`src/rtl/clock_time_set.sv`:
```
// -----------------------------------------------------------------------------
// clock_time_set
//
// Time-of-day counter and time-set controller for the HDL clock. Keeps a
// 24-hour BCD time that advances on the 1 Hz enable while running, and lets
// the user step through hour/minute/second set fields with the mode key and
// bump the selected field with the increment key.
//
// Parameters:
//   GAP       pulse-free clk cycles on mode_p needed before another mode_p
//             is accepted (lockout against the button stage auto-repeat)
//
// Ports:
//   clk       system clock
//   clr       asynchronous active-high reset
//   tick_1hz  one-cycle enable, once per second
//   mode_p    mode key pulse (repeats while held)
//   inc_p     increment key pulse (repeats while held)
//   hour_bcd  hours, BCD 00-23
//   min_bcd   minutes, BCD 00-59
//   sec_bcd   seconds, BCD 00-59
//   sel       one-hot field being set: [2]=hour [1]=min [0]=sec, 000 in RUN
//   day_p     one-cycle pulse on the 23:59:59 -> 00:00:00 rollover
//
// Handshake: there are no valid/ready pairs; every input is a single-cycle
// strobe sampled on the rising clk edge, and every output is registered so
// an event sampled at edge N is visible right after edge N.
//
// The controller state is fully visible on sel (one-hot set field, or 000
// for RUN), which doubles as the state debug view.
// -----------------------------------------------------------------------------
module clock_time_set #(
    parameter int GAP = 150000
) (
    input  logic       clk,
    input  logic       clr,
    input  logic       tick_1hz,
    input  logic       mode_p,
    input  logic       inc_p,
    output logic [7:0] hour_bcd,
    output logic [7:0] min_bcd,
    output logic [7:0] sec_bcd,
    output logic [2:0] sel,
    output logic       day_p
);

    localparam int              GW      = (GAP > 1) ? $clog2(GAP) : 1;
    localparam logic [GW-1:0]   GAP_MAX = GW'(GAP - 1);

    typedef enum logic [1:0] {
        RUN   = 2'd0,
        SET_H = 2'd1,
        SET_M = 2'd2,
        SET_S = 2'd3
    } state_t;

    state_t          state_q, state_d;
    logic            lock_q, lock_d;
    logic [GW-1:0]   gap_q, gap_d;
    logic [7:0]      hour_q, hour_d;
    logic [7:0]      min_q, min_d;
    logic [7:0]      sec_q, sec_d;
    logic [2:0]      sel_q, sel_d;
    logic            day_q, day_d;
    logic            accept;

    // Per-digit BCD increment that wraps to 00 once the value equals top.
    function automatic logic [7:0] bcd_inc(input logic [7:0] v, input logic [7:0] top);
        if (v == top)
            return 8'h00;
        else if (v[3:0] == 4'd9)
            return {v[7:4] + 4'd1, 4'd0};
        else
            return {v[7:4], v[3:0] + 4'd1};
    endfunction

    always_comb begin
        state_d = state_q;
        lock_d  = lock_q;
        gap_d   = gap_q;
        hour_d  = hour_q;
        min_d   = min_q;
        sec_d   = sec_q;
        day_d   = 1'b0;
        sel_d   = 3'b000;

        accept = mode_p && !lock_q;

        // Mode lockout: any mode pulse restarts the quiet-period count. The
        // lock drops on the GAP-th consecutive quiet cycle, i.e. the quiet
        // cycle that finds the counter already saturated at GAP-1.
        if (mode_p) begin
            gap_d = '0;
            if (!lock_q)
                lock_d = 1'b1;
        end else if (gap_q != GAP_MAX) begin
            gap_d = gap_q + 1'b1;
        end else begin
            lock_d = 1'b0;
        end

        if (accept) begin
            unique case (state_q)
                RUN:     state_d = SET_H;
                SET_H:   state_d = SET_M;
                SET_M:   state_d = SET_S;
                default: state_d = RUN;
            endcase
        end

        // Time updates are decided by the state before the edge, so a tick
        // on RUN->SET_H still counts and a tick on SET_S->RUN is dropped.
        unique case (state_q)
            RUN: begin
                if (tick_1hz) begin
                    sec_d = bcd_inc(sec_q, 8'h59);
                    if (sec_q == 8'h59) begin
                        min_d = bcd_inc(min_q, 8'h59);
                        if (min_q == 8'h59) begin
                            hour_d = bcd_inc(hour_q, 8'h23);
                            if (hour_q == 8'h23)
                                day_d = 1'b1;
                        end
                    end
                end
            end
            SET_H: if (inc_p && !accept) hour_d = bcd_inc(hour_q, 8'h23);
            SET_M: if (inc_p && !accept) min_d  = bcd_inc(min_q, 8'h59);
            default: if (inc_p && !accept) sec_d = bcd_inc(sec_q, 8'h59);
        endcase

        unique case (state_d)
            SET_H:   sel_d = 3'b100;
            SET_M:   sel_d = 3'b010;
            SET_S:   sel_d = 3'b001;
            default: sel_d = 3'b000;
        endcase
    end

    always_ff @(posedge clk or posedge clr) begin
        if (clr) begin
            state_q <= RUN;
            lock_q  <= 1'b0;
            gap_q   <= '0;
            hour_q  <= 8'h00;
            min_q   <= 8'h00;
            sec_q   <= 8'h00;
            sel_q   <= 3'b000;
            day_q   <= 1'b0;
        end else begin
            state_q <= state_d;
            lock_q  <= lock_d;
            gap_q   <= gap_d;
            hour_q  <= hour_d;
            min_q   <= min_d;
            sec_q   <= sec_d;
            sel_q   <= sel_d;
            day_q   <= day_d;
        end
    end

    assign hour_bcd = hour_q;
    assign min_bcd  = min_q;
    assign sec_bcd  = sec_q;
    assign sel      = sel_q;
    assign day_p    = day_q;

endmodule

```
`config.mk`:
```
export PLATFORM = ihp-sg13g2
export DESIGN_NAME = clock_time_set
export DESIGN_NICKNAME = d
export VERILOG_FILES = /design/src/rtl/clock_time_set.sv
export SDC_FILE = /design/constraint.sdc
export NUM_CORES = 1
export LEC_CHECK = 0
export BUFFER_PORTS_ARGS = -buffer_cell sg13g2_buf_2
export CAP_MARGIN = 40
export CORE_ASPECT_RATIO = 1.75
export CORE_UTILIZATION = 45
export DETAILED_ROUTE_END_ITERATION = 6
export PLACE_DENSITY_LB_ADDON = 0.08
export SYNTH_ARGS = -nofsm -noshare
export SYNTH_HDL_FRONTEND = slang
export SYNTH_SLANG_ARGS = --single-unit
export TNS_END_PERCENT = 1
```
`constraint.sdc`:
```
create_clock -name clk -period 1.14 [get_ports clk]
set_input_delay 0.114 -clock clk [delete_from_list [all_inputs] [get_ports clk]]
set_output_delay 0.114 -clock clk [all_outputs]
set_load 0.005 [all_outputs]
```
==> flow_metrics.env, run 1 <==
export IMPL_routed_via_count=1894
export IMPL_seq_area_frac_synth_pct=55.50
export IMPL_num_io_pins=33
export IMPL_crit_slowest_cell="or3_1"
export IMPL_antenna_cells=0
export IMPL_port_buffers=32
export IMPL_die_h_um=164.7
export IMPL_syn_mean_instance_area_um2=18.25
export IMPL_p_total_w=0.004913
export IMPL_hold_depth=4
export IMPL_first_pass_grt_wire_length_mm=11.55
export IMPL_layout_cells_non_filler=339
export IMPL_clockBufferDepth=2
export IMPL_track_usage_pct=5.844
export IMPL_grt_overflow_total=0
export IMPL_worst_setup_path_start_kind="flop"
export IMPL_min_to="state_q[1]$_DFF_PP0_"
export IMPL_tritoncts_clock_tree="built"
export IMPL_critical_path_reg2reg_startpoint="sec_bcd[2]$_DFFE_PP0P_"
export IMPL_numCtsBuffers=9
export IMPL_min_path_type="input port to flop"
export IMPL_route_metal4_wl_um=96
export IMPL_post_synthesis_instance_total=237
export IMPL_nWellTaps=0
export IMPL_mostFrequentLayoutCell="buf_1"
export IMPL_post_detailed_route_via_to_cell_ratio=5.587
export IMPL_worstPathRequired_ns=1.25
export IMPL_timing_hold_violations_final=0
export IMPL_rsz0062_at_grt="yes"
export IMPL_critPathMaxStageDelay_ns=0.19
export IMPL_final_setup_skew_ns=0.002867
export IMPL_drt_initial_drc_count=95
export IMPL_timing_slew_headroom_pct=90.53
export IMPL_power_density_cell_area_nw_per_um2=935.3
export IMPL_yosysWarningCount=1
export IMPL_clock_sink_count=49
export IMPL_critPathTopFamily="simple AND/OR/NAND/NOR gates"
export IMPL_yosys_most_used_dff="dfrbpq_1"
export IMPL_worst_setup_hold_path_clk_slew_ns=0.05
export IMPL_run_status="complete, no violations"
export IMPL_drv_fanout=0
export IMPL_maxCapViolations=0
export IMPL_worst_r2r_setup_slack_ns=0.01
export IMPL_setup_worst_path_class="flop to flop"
export IMPL_hp_start="mode_p"
export IMPL_gp_routability_congestion=0.4765
export IMPL_peakVddDrop_uv=18390
export IMPL_flow_area_growth_from_synthesis_pct=21.43
export IMPL_drt_pass1_iter_count=4
export IMPL_place_hpwl_mm=5.406
export IMPL_achievable_frequency_ghz=0.8854
export IMPL_routed_wirelength_mm=6.976
export IMPL_critical_path_reg2reg_endpoint="hour_bcd[3]$_DFFE_PP0P_"
export IMPL_synthesis_nets=242
export IMPL_pwr_share_seq_pct=60.8
export IMPL_power_internal_w=0.003762
export IMPL_worstPathCellList="nand2b_1, nor4_2, buf_2, nor2_2, or3_1, or4_1, nand3_1"
export IMPL_final_min_clock_period_ns=1.129
export IMPL_nets=339
export IMPL_first_global_vias=1932
export IMPL_routed_wl_metal3_mm=2.677
export IMPL_final_max_slew_violation_count=0
export IMPL_rows=33
export IMPL_worstSkewPairLatency_ns=0.23
export IMPL_grt_max_degree=9
export IMPL_htree_levels=3
export IMPL_p_leak_nw=265.6
export IMPL_pwr_share_clk_pct=14.1
export IMPL_worstRegToRegCells=7
export IMPL_worst_slew_pin_transition_ns=0.2373
export IMPL_share_comb_of_total_power_pct=25.1
export IMPL_critical_path_peak_fanout=4
export IMPL_switching_power_w=0.001151
export IMPL_drt_antenna_violating_nets=0
export IMPL_netSwitchingFraction_pct=23.42
export IMPL_layout_common_cells="buf_1 (50), dfrbpq_1 (49), buf_2 (38)"
export IMPL_fp_dieArea_um2=17970
export IMPL_synth_seq_cells=49
export IMPL_placeableCoreArea_um2=9161
export IMPL_die_width_um=109.1
export IMPL_arrival_ns=1.24
export IMPL_metal2_length_mm=4.203
export IMPL_cts_root_buf="buf_4"
export IMPL_drive_above_1_share_pct=20.06
export IMPL_post_synthesis_instance_area_um2=4326
export IMPL_setup_worst_path_end_class="flop"
export IMPL_placed_cells_incl_taps=317
export IMPL_grt_antenna_before_repair=0
export IMPL_setup_violations=0
export IMPL_initial_utilization_pct=47.22
export IMPL_drc_errors=0
export IMPL_final_fill_count=518
export IMPL_detail_route_wl_per_cell_um=20.58
export IMPL_timing_critical_path_buf_inv=1
export IMPL_yosysUniqueCellTypes=31
export IMPL_fin_crit_sh_pct=99.08
## registers in the layout, indices dropped and copies added (netlist names)
name      cells
hour_bcd      8
day_p         1
gap_q        18
state_q       2
min_bcd       8
sec_bcd       8
lock_q        1
sel           3
## worst register-to-register path: stages, from the launching register on
cell      delay, ns
dfrbpq_1       0.18
nand2b_1       0.10
nor4_2         0.16
buf_2          0.13
nor2_2         0.04
or3_1          0.19
or4_1          0.17
nand3_1        0.05
## metrics by stage
stage | instance area (um2) | hold WS (ns) | TNS [ns] | utilization, % | setup slack [ns]
2_1_floorplan | 4327 | 0.2691 | -0.04171 | - | -0.02290
5_1_grt | 5253 | 0.1442 | -0.5520 | 57.34 | -0.05965
3_3_place_gp | 4982 | 0.2840 | -0.007728 | 54.39 | -0.007728
4_1_cts | 5173 | 0.1739 | 0 | 56.47 | 0.001698
3_5_place_dp | 4982 | 0.2872 | -0.09621 | 54.39 | -0.05339
6_report | 5253 | 0.1473 | 0 | 57.34 | 0.01051
## area by class of cell
| class | instances | area (um2) | area share, % |
|---|---|---|---|
| clock buffers | 9 | 130.6 | 2.487 |
| clock inverters | 7 | 38.10 | 0.7254 |
| inverters | 19 | 105.2 | 2.003 |
| multi-input cells | 165 | 1823 | 34.71 |
| flip-flops and latches | 49 | 2400 | 45.70 |
| repair buffers | 90 | 754.8 | 14.37 |
## how the worst max path moves through the flow
stage	start	endpoint	slack [ns]	cells past startpoint
global placement	sec_bcd[1]$_DFFE_PP0P_	min_bcd[4]$_DFFE_PP0P_	-0.008	6
CTS	sec_bcd[5]$_DFFE_PP0P_	min_bcd[4]$_DFFE_PP0P_	0.002	7
floorplan	gap_q[1]$_DFFE_PP0P_	gap_q[17]$_DFFE_PP0P_	-0.02	7
finish	sec_bcd[2]$_DFFE_PP0P_	hour_bcd[3]$_DFFE_PP0P_	0.01	7
global route	sec_bcd[2]$_DFFE_PP0P_	min_bcd[4]$_DFFE_PP0P_	-0.06	7
detailed placement	sec_bcd[1]$_DFFE_PP0P_	min_bcd[4]$_DFFE_PP0P_	-0.05	6
## synthesized netlist by cell type (2+ instances only)
master     n  area share (%)
a21o_1     5             1.5
and2_1     3            0.63
buf_1      2            0.34
mux2_1     4             1.7
xnor2_1   19             6.4
nor2b_2    2            0.59
nor3_1     3            0.63
nand3_1   12             2.5
nor4_2     3             1.5
nor2b_1    5             1.0
or2_1      2            0.42
and3_2     2            0.59
nand2b_1   9             1.9
nand4_1    7             1.8
and4_1     7             2.3
nor2_1    26             4.4
o21ai_1    8             1.7
inv_1     19             2.4
a21oi_1    9             1.9
nor4_1     4             1.0
xor2_1    10             3.4
and3_1     2            0.59
dfrbpq_1  49              55
nand3b_1   3            0.88
nand2_1   16             2.7
## power groups by stage
stage,clock network [W],logic [W],registers (W)
after CTS,0.000720,0.00123,0.00299
after detailed placement,0,0.00121,0.00302
after global placement,0,0.00120,0.00302
final,0.000694,0.00123,0.00299
after floorplan,0,0.000525,0.00310
after global routing,0.000783,0.00139,0.00302
## repair_timing
action,CTS,global route
hold endpoints to repair,0,0
setup buffers,1,5
setup endpoints to repair,7,25
hold buffers,0,0
pin swaps,3,15
gates resized for setup,3,11
## layer usage
metal	vias up	part of all wire [%]	track usage, %
Metal1	1040	-	-
Metal2	827	60	17.08
Metal4	0	1.4	0
Metal5	-	0	0
Metal3	27	38	7.717
## cells by family after synthesis
family,Yosys count,synth area share (%)
muxes,4,1.678
buffers and inverters,23,3.482
DFF,49,55.50
and+or+nand+nor,109,24.33
xor gates and xnor gates,29,9.732
AOI/OAI and AO/OA,23,5.284
(Power assumes the default switching activity.)
==> run 2, diff against run 1 <==
RECOVER_POWER = 25   (was not set)
==> flow_metrics.env, run 2 (synthesis gave the netlist of run 1 again) <==
export IMPL_critical_path_peak_fanout=4
export IMPL_post_detailed_route_via_to_cell_ratio=5.552
export IMPL_routed_via_count=1882
export IMPL_setup_violations=0
export IMPL_drv_fanout=0
export IMPL_grt_overflow_total=0
export IMPL_numCtsBuffers=9
export IMPL_critical_path_reg2reg_startpoint="sec_bcd[2]$_DFFE_PP0P_"
export IMPL_num_io_pins=33
export IMPL_routed_wirelength_mm=6.974
export IMPL_first_pass_grt_wire_length_mm=11.55
export IMPL_detail_route_wl_per_cell_um=20.57
export IMPL_fp_dieArea_um2=17970
export IMPL_first_global_vias=1932
export IMPL_gr_max_usage_layer="Metal2"
export IMPL_gp_routability_congestion=0.4765
export IMPL_power_internal_w=0.003758
export IMPL_place_worst_setup_slack_ns=-0.05339
export IMPL_initial_utilization_pct=47.22
export IMPL_min_to="state_q[1]$_DFF_PP0_"
export IMPL_finish_utilization_pct=57.12
export IMPL_worst_r2r_setup_slack_ns=0.01
export IMPL_drive_above_1_share_pct=19.17
export IMPL_final_setup_worst_slack_ns=0.01077
export IMPL_rsz0062_at_grt="yes"
export IMPL_global_route_usage_metal4_pct=0
export IMPL_min_path_type="input port to flop"
export IMPL_worstSkewPairLatency_ns=0.23
export IMPL_track_usage_pct=5.844
export IMPL_power_density_cell_area_nw_per_um2=938.3
export IMPL_cts_root_buf="buf_4"
export IMPL_die_width_um=109.1
export IMPL_p_total_w=0.004910
export IMPL_final_min_clock_period_ns=1.129
export IMPL_worstPathRequired_ns=1.25
export IMPL_global_routing_metal3_resource_utilization_pct=7.717
export IMPL_setup_worst_path_class="flop to flop"
export IMPL_hold_depth=4
export IMPL_mostFrequentLayoutCell="buf_1"
export IMPL_p_leak_nw=266.1
export IMPL_place_hpwl_mm=5.406
export IMPL_drt_pass1_iter_count=4
export IMPL_grt_max_degree=9
export IMPL_timing_slew_headroom_pct=90.52
export IMPL_worst_setup_path_start_kind="flop"
export IMPL_drt_initial_drc_count=91
export IMPL_achievable_frequency_ghz=0.8856
export IMPL_clockBufferDepth=2
export IMPL_fin_crit_sh_pct=99.06
export IMPL_largest_register_ffs=18
export IMPL_switching_power_w=0.001151
export IMPL_flow_area_growth_from_synthesis_pct=20.97
export IMPL_final_fill_count=520
export IMPL_peakVddDrop_uv=18390
export IMPL_pwr_share_clk_pct=14.1
export IMPL_worstRegToRegCells=7
export IMPL_hp_start="mode_p"
export IMPL_tritoncts_clock_tree="built"
export IMPL_nets=339
export IMPL_final_setup_skew_ns=0.003160
export IMPL_drt_antenna_violating_nets=0
export IMPL_netSwitchingFraction_pct=23.44
export IMPL_placeableCoreArea_um2=9161
export IMPL_timing_hold_violations_final=0
export IMPL_run_status="complete, no violations"
export IMPL_setup_worst_path_end_class="flop"
export IMPL_rows=33
export IMPL_clock_sink_count=49
export IMPL_worst_slew_pin_transition_ns=0.2376
export IMPL_maxCapViolations=0
export IMPL_htree_levels=3
export IMPL_metal2_usage_pct=17.08
export IMPL_finalHoldWorstSlack_ns=0.1467
export IMPL_drc_errors=0
export IMPL_antenna_cells=0
export IMPL_layout_common_cells="buf_1 (52), dfrbpq_1 (49), buf_2 (37)"
export IMPL_nWellTaps=0
export IMPL_critical_path_reg2reg_endpoint="hour_bcd[3]$_DFFE_PP0P_"
export IMPL_port_buffers=32
export IMPL_arrival_ns=1.24
export IMPL_grt_antenna_before_repair=0
export IMPL_share_comb_of_total_power_pct=25.1
export IMPL_worst_setup_hold_path_clk_slew_ns=0.05
export IMPL_die_h_um=164.7
export IMPL_largest_register="gap_q"
export IMPL_pwr_share_seq_pct=60.8
export IMPL_final_max_slew_violation_count=0
## run 2: timing repair
item / 4_1_cts / 5_1_grt
gates resized for setup: 3 / 11
endpoints found under the setup margin: 7 / 25
cloned: 0 / 0
pin swaps: 3 / 15
setup buffers: 1 / 5
hold buffers: 0 / 0
## run 2: worst max-delay path by stage
stage                                      start                      end  slack, ns  cells past startpoint
final                     sec_bcd[2]$_DFFE_PP0P_  hour_bcd[3]$_DFFE_PP0P_       0.01                      7
after detailed placement  sec_bcd[1]$_DFFE_PP0P_   min_bcd[4]$_DFFE_PP0P_      -0.05                      6
after global placement    sec_bcd[1]$_DFFE_PP0P_   min_bcd[4]$_DFFE_PP0P_     -0.008                      6
after CTS                 sec_bcd[5]$_DFFE_PP0P_   min_bcd[4]$_DFFE_PP0P_      0.002                      7
after global routing      sec_bcd[2]$_DFFE_PP0P_   min_bcd[4]$_DFFE_PP0P_      -0.06                      7
after floorplan             gap_q[1]$_DFFE_PP0P_    gap_q[17]$_DFFE_PP0P_      -0.02                      7
## run 2: per-layer routing
| layer | routed length, um | vias to the layer above |
|---|---|---|
| Metal5 | 0 | - |
| Metal4 | 86 | 0 |
| Metal3 | 2673 | 21 |
| Metal2 | 4213 | 821 |
| Metal1 | - | 1040 |
## run 2: final cells by class
type                       instances  area [um2]  share of cell area (%)
multi-input combinational        165        1823                   34.85
timing repair buffer              90       736.6                   14.08
inverter                          19       103.4                   1.976
clock buffer                       9       130.6                   2.497
clock inverter                     7       38.10                  0.7282
sequential                        49        2400                   45.87
## run 2: per-stage QoR
step                 TNS [ns]  instances  instance area (um2)
detailed placement   -0.09621        317                 4982
finish                      0        339                 5233
global route          -0.5520        339                 5233
global placement    -0.007728        317                 4982
floorplan            -0.04171        237                 4327
CTS                         0        334                 5173
## run 2: critical path, cell delays in order, from the launching register on
cell and delay (ns):
dfrbpq_1 0.18, nand2b_1 0.10, nor4_2 0.16, buf_2 0.13
nor2_2 0.04, or3_1 0.19, or4_1 0.17, nand3_1 0.05
## run 2: power by group through the flow
stage               Clock, W  Combinational (W)  Sequential (W)
global route        0.000783            0.00138         0.00302
CTS                 0.000720            0.00123         0.00299
global placement           0            0.00120         0.00302
floorplan                  0           0.000525         0.00310
finish              0.000694            0.00123         0.00299
detailed placement         0            0.00121         0.00302
==> run 3, diff against run 2 <==
==> constraint.sdc (replaced) <==
create_clock -name clk -period 1.14 [get_ports clk]
set_input_delay 0.228 -clock clk [delete_from_list [all_inputs] [get_ports clk]]
set_output_delay 0.228 -clock clk [all_outputs]
set_load 0.005 [all_outputs]
==> flow_metrics.env, run 3 (synthesis gave the netlist of run 1 again) <==
export IMPL_run_status="complete, but fails checks"
export IMPL_failed_checks="setup timing"
export IMPL_port_buffers=32
export IMPL_num_io_pins=33
export IMPL_largest_register="gap_q"
export IMPL_place_hpwl_mm=5.600
export IMPL_post_cts_hold_buffer_count=0
export IMPL_drt_antenna_violating_nets=0
export IMPL_clockBufferDepth=2
export IMPL_worst_setup_path_start_kind="flop"
export IMPL_cts_root_buf="buf_4"
export IMPL_final_setup_worst_slack_ns=-0.05349
export IMPL_drt_initial_drc_count=102
export IMPL_timing_slew_headroom_pct=90.61
export IMPL_die_width_um=109.1
export IMPL_grt_max_degree=9
export IMPL_timing_hold_violations_final=0
export IMPL_min_path_type="flop to flop"
export IMPL_route_metal4_wl_um=58
export IMPL_routed_wirelength_mm=7.190
export IMPL_placed_cells_incl_taps=322
export IMPL_metal2_length_mm=4.522
export IMPL_antenna_cells=0
export IMPL_routed_wl_metal3_mm=2.609
export IMPL_setup_worst_path_class="flop to flop"
export IMPL_post_detailed_route_via_to_cell_ratio=5.497
export IMPL_final_design_area_no_fill_um2=5269
export IMPL_layout_common_cells="buf_1 (59), dfrbpq_1 (49), buf_2 (38)"
export IMPL_achievable_frequency_ghz=0.8379
export IMPL_initial_utilization_pct=47.22
export IMPL_rows=33
export IMPL_mostFrequentLayoutCell="buf_1"
export IMPL_drive_above_1_share_pct=19.08
export IMPL_grt_antenna_before_repair=0
export IMPL_final_setup_skew_ns=0.005845
export IMPL_largest_register_ffs=18
export IMPL_drt_pass1_iter_count=4
export IMPL_critical_path_peak_fanout=3
export IMPL_die_h_um=164.7
export IMPL_grt_overflow_total=0
export IMPL_peakVddDrop_uv=7423
export IMPL_gp_routability_congestion=0.4804
export IMPL_tritoncts_clock_tree="built"
export IMPL_final_max_slew_violation_count=0
export IMPL_maxCapViolations=0
export IMPL_drc_errors=0
export IMPL_placeableCoreArea_um2=9161
export IMPL_track_usage_pct=6.000
export IMPL_detail_route_wl_per_cell_um=20.78
export IMPL_p_leak_nw=263.2
export IMPL_layout_cells_non_filler=346
export IMPL_clock_sink_count=49
export IMPL_fin_crit_sh_pct=104.7
export IMPL_worstPathRequired_ns=1.25
export IMPL_nWellTaps=0
export IMPL_routed_via_count=1902
export IMPL_htree_levels=3
export IMPL_first_global_vias=1962
export IMPL_numCtsBuffers=9
export IMPL_worst_slew_pin_transition_ns=0.2353
export IMPL_power_density_cell_area_nw_per_um2=934.0
export IMPL_final_min_clock_period_ns=1.193
export IMPL_flow_area_growth_from_synthesis_pct=21.81
export IMPL_rsz0062_at_grt="yes"
export IMPL_post_dp_cell_area_um2=5008
export IMPL_first_pass_grt_wire_length_mm=12.00
export IMPL_worstSkewPairLatency_ns=0.23
export IMPL_fp_dieArea_um2=17970
export IMPL_setup_violations=5
export IMPL_arrival_ns=1.30
export IMPL_nets=346
export IMPL_worst_setup_hold_path_clk_slew_ns=0.05
export IMPL_drv_fanout=0
export IMPL_setup_worst_path_end_class="flop"
-- run 3: path summary, 6_finish.rpt --
kind	start	end	slack (ns)	depth (start not counted)
min in group asynchronous	clr	hour_bcd[0]$_DFFE_PP0P_	0.33	2
worst max-delay path	gap_q[3]$_DFFE_PP0P_	gap_q[13]$_DFFE_PP0P_	-0.05	7
worst max register to register	gap_q[3]$_DFFE_PP0P_	gap_q[13]$_DFFE_PP0P_	-0.05	7
worst min register to register	state_q[1]$_DFF_PP0_	sel[2]$_DFF_PP0_	0.29	1
max in group asynchronous	clr	gap_q[11]$_DFFE_PP0P_	0.27	4
worst min-delay path	state_q[1]$_DFF_PP0_	sel[2]$_DFF_PP0_	0.29	1
-- run 3: final cells by class --
class	count	area [um2]
Fill cell	522	3892
Sequential cell	49	2400
Multi-Input combinational cell	165	1823
Timing Repair Buffer	97	772.9
Clock buffer	9	130.6
Inverter	19	103.4
Clock inverter	7	38.10
-- run 3: critical path, stage by stage (launching register included) --
cell	delay (ns)
dfrbpq_1	0.19
and4_2	0.20
buf_2	0.09
and4_1	0.16
and3_2	0.16
nand3_1	0.10
xnor2_1	0.11
nor2_1	0.06
-- run 3: power breakdown --
group,switching [W],internal [W],total [W]
Combinational,0.000620,0.000605,0.00123
Sequential,0.000160,0.00284,0.00300
Clock,0.000388,0.000310,0.000698
Total,0.00117,0.00375,0.00492
-- run 3: repair_timing --
action,CTS,global route
pin swaps,12,12
cloned,0,0
endpoints found under the setup margin,8,26
resized for setup,4,10
setup buffers,5,3
-- run 3: metrics by stage --
step	setup WS [ns]	TNS, ns	hold slack (ns)	util [%]	power (W)
after detailed placement	-0.1040	-0.6141	0.2655	54.66	0.004243
after floorplan	-0.02290	-0.04171	0.2732	-	0.003630
after CTS	-0.02325	-0.08883	0.2549	57.06	0.004946
after global placement	-0.04388	-0.2034	0.2733	54.66	0.004220
after global routing	-0.1520	-1.486	0.3035	57.52	0.005196
final	-0.05349	-0.1330	0.2856	57.52	0.004921
-- run 3: layer usage --
layer	global-route usage (%)	vias up	share of wire (%)
Metal5	0	-	0
Metal1	-	1056	-
Metal3	7.401	13	36
Metal4	0	0	0.81
Metal2	18.26	833	63
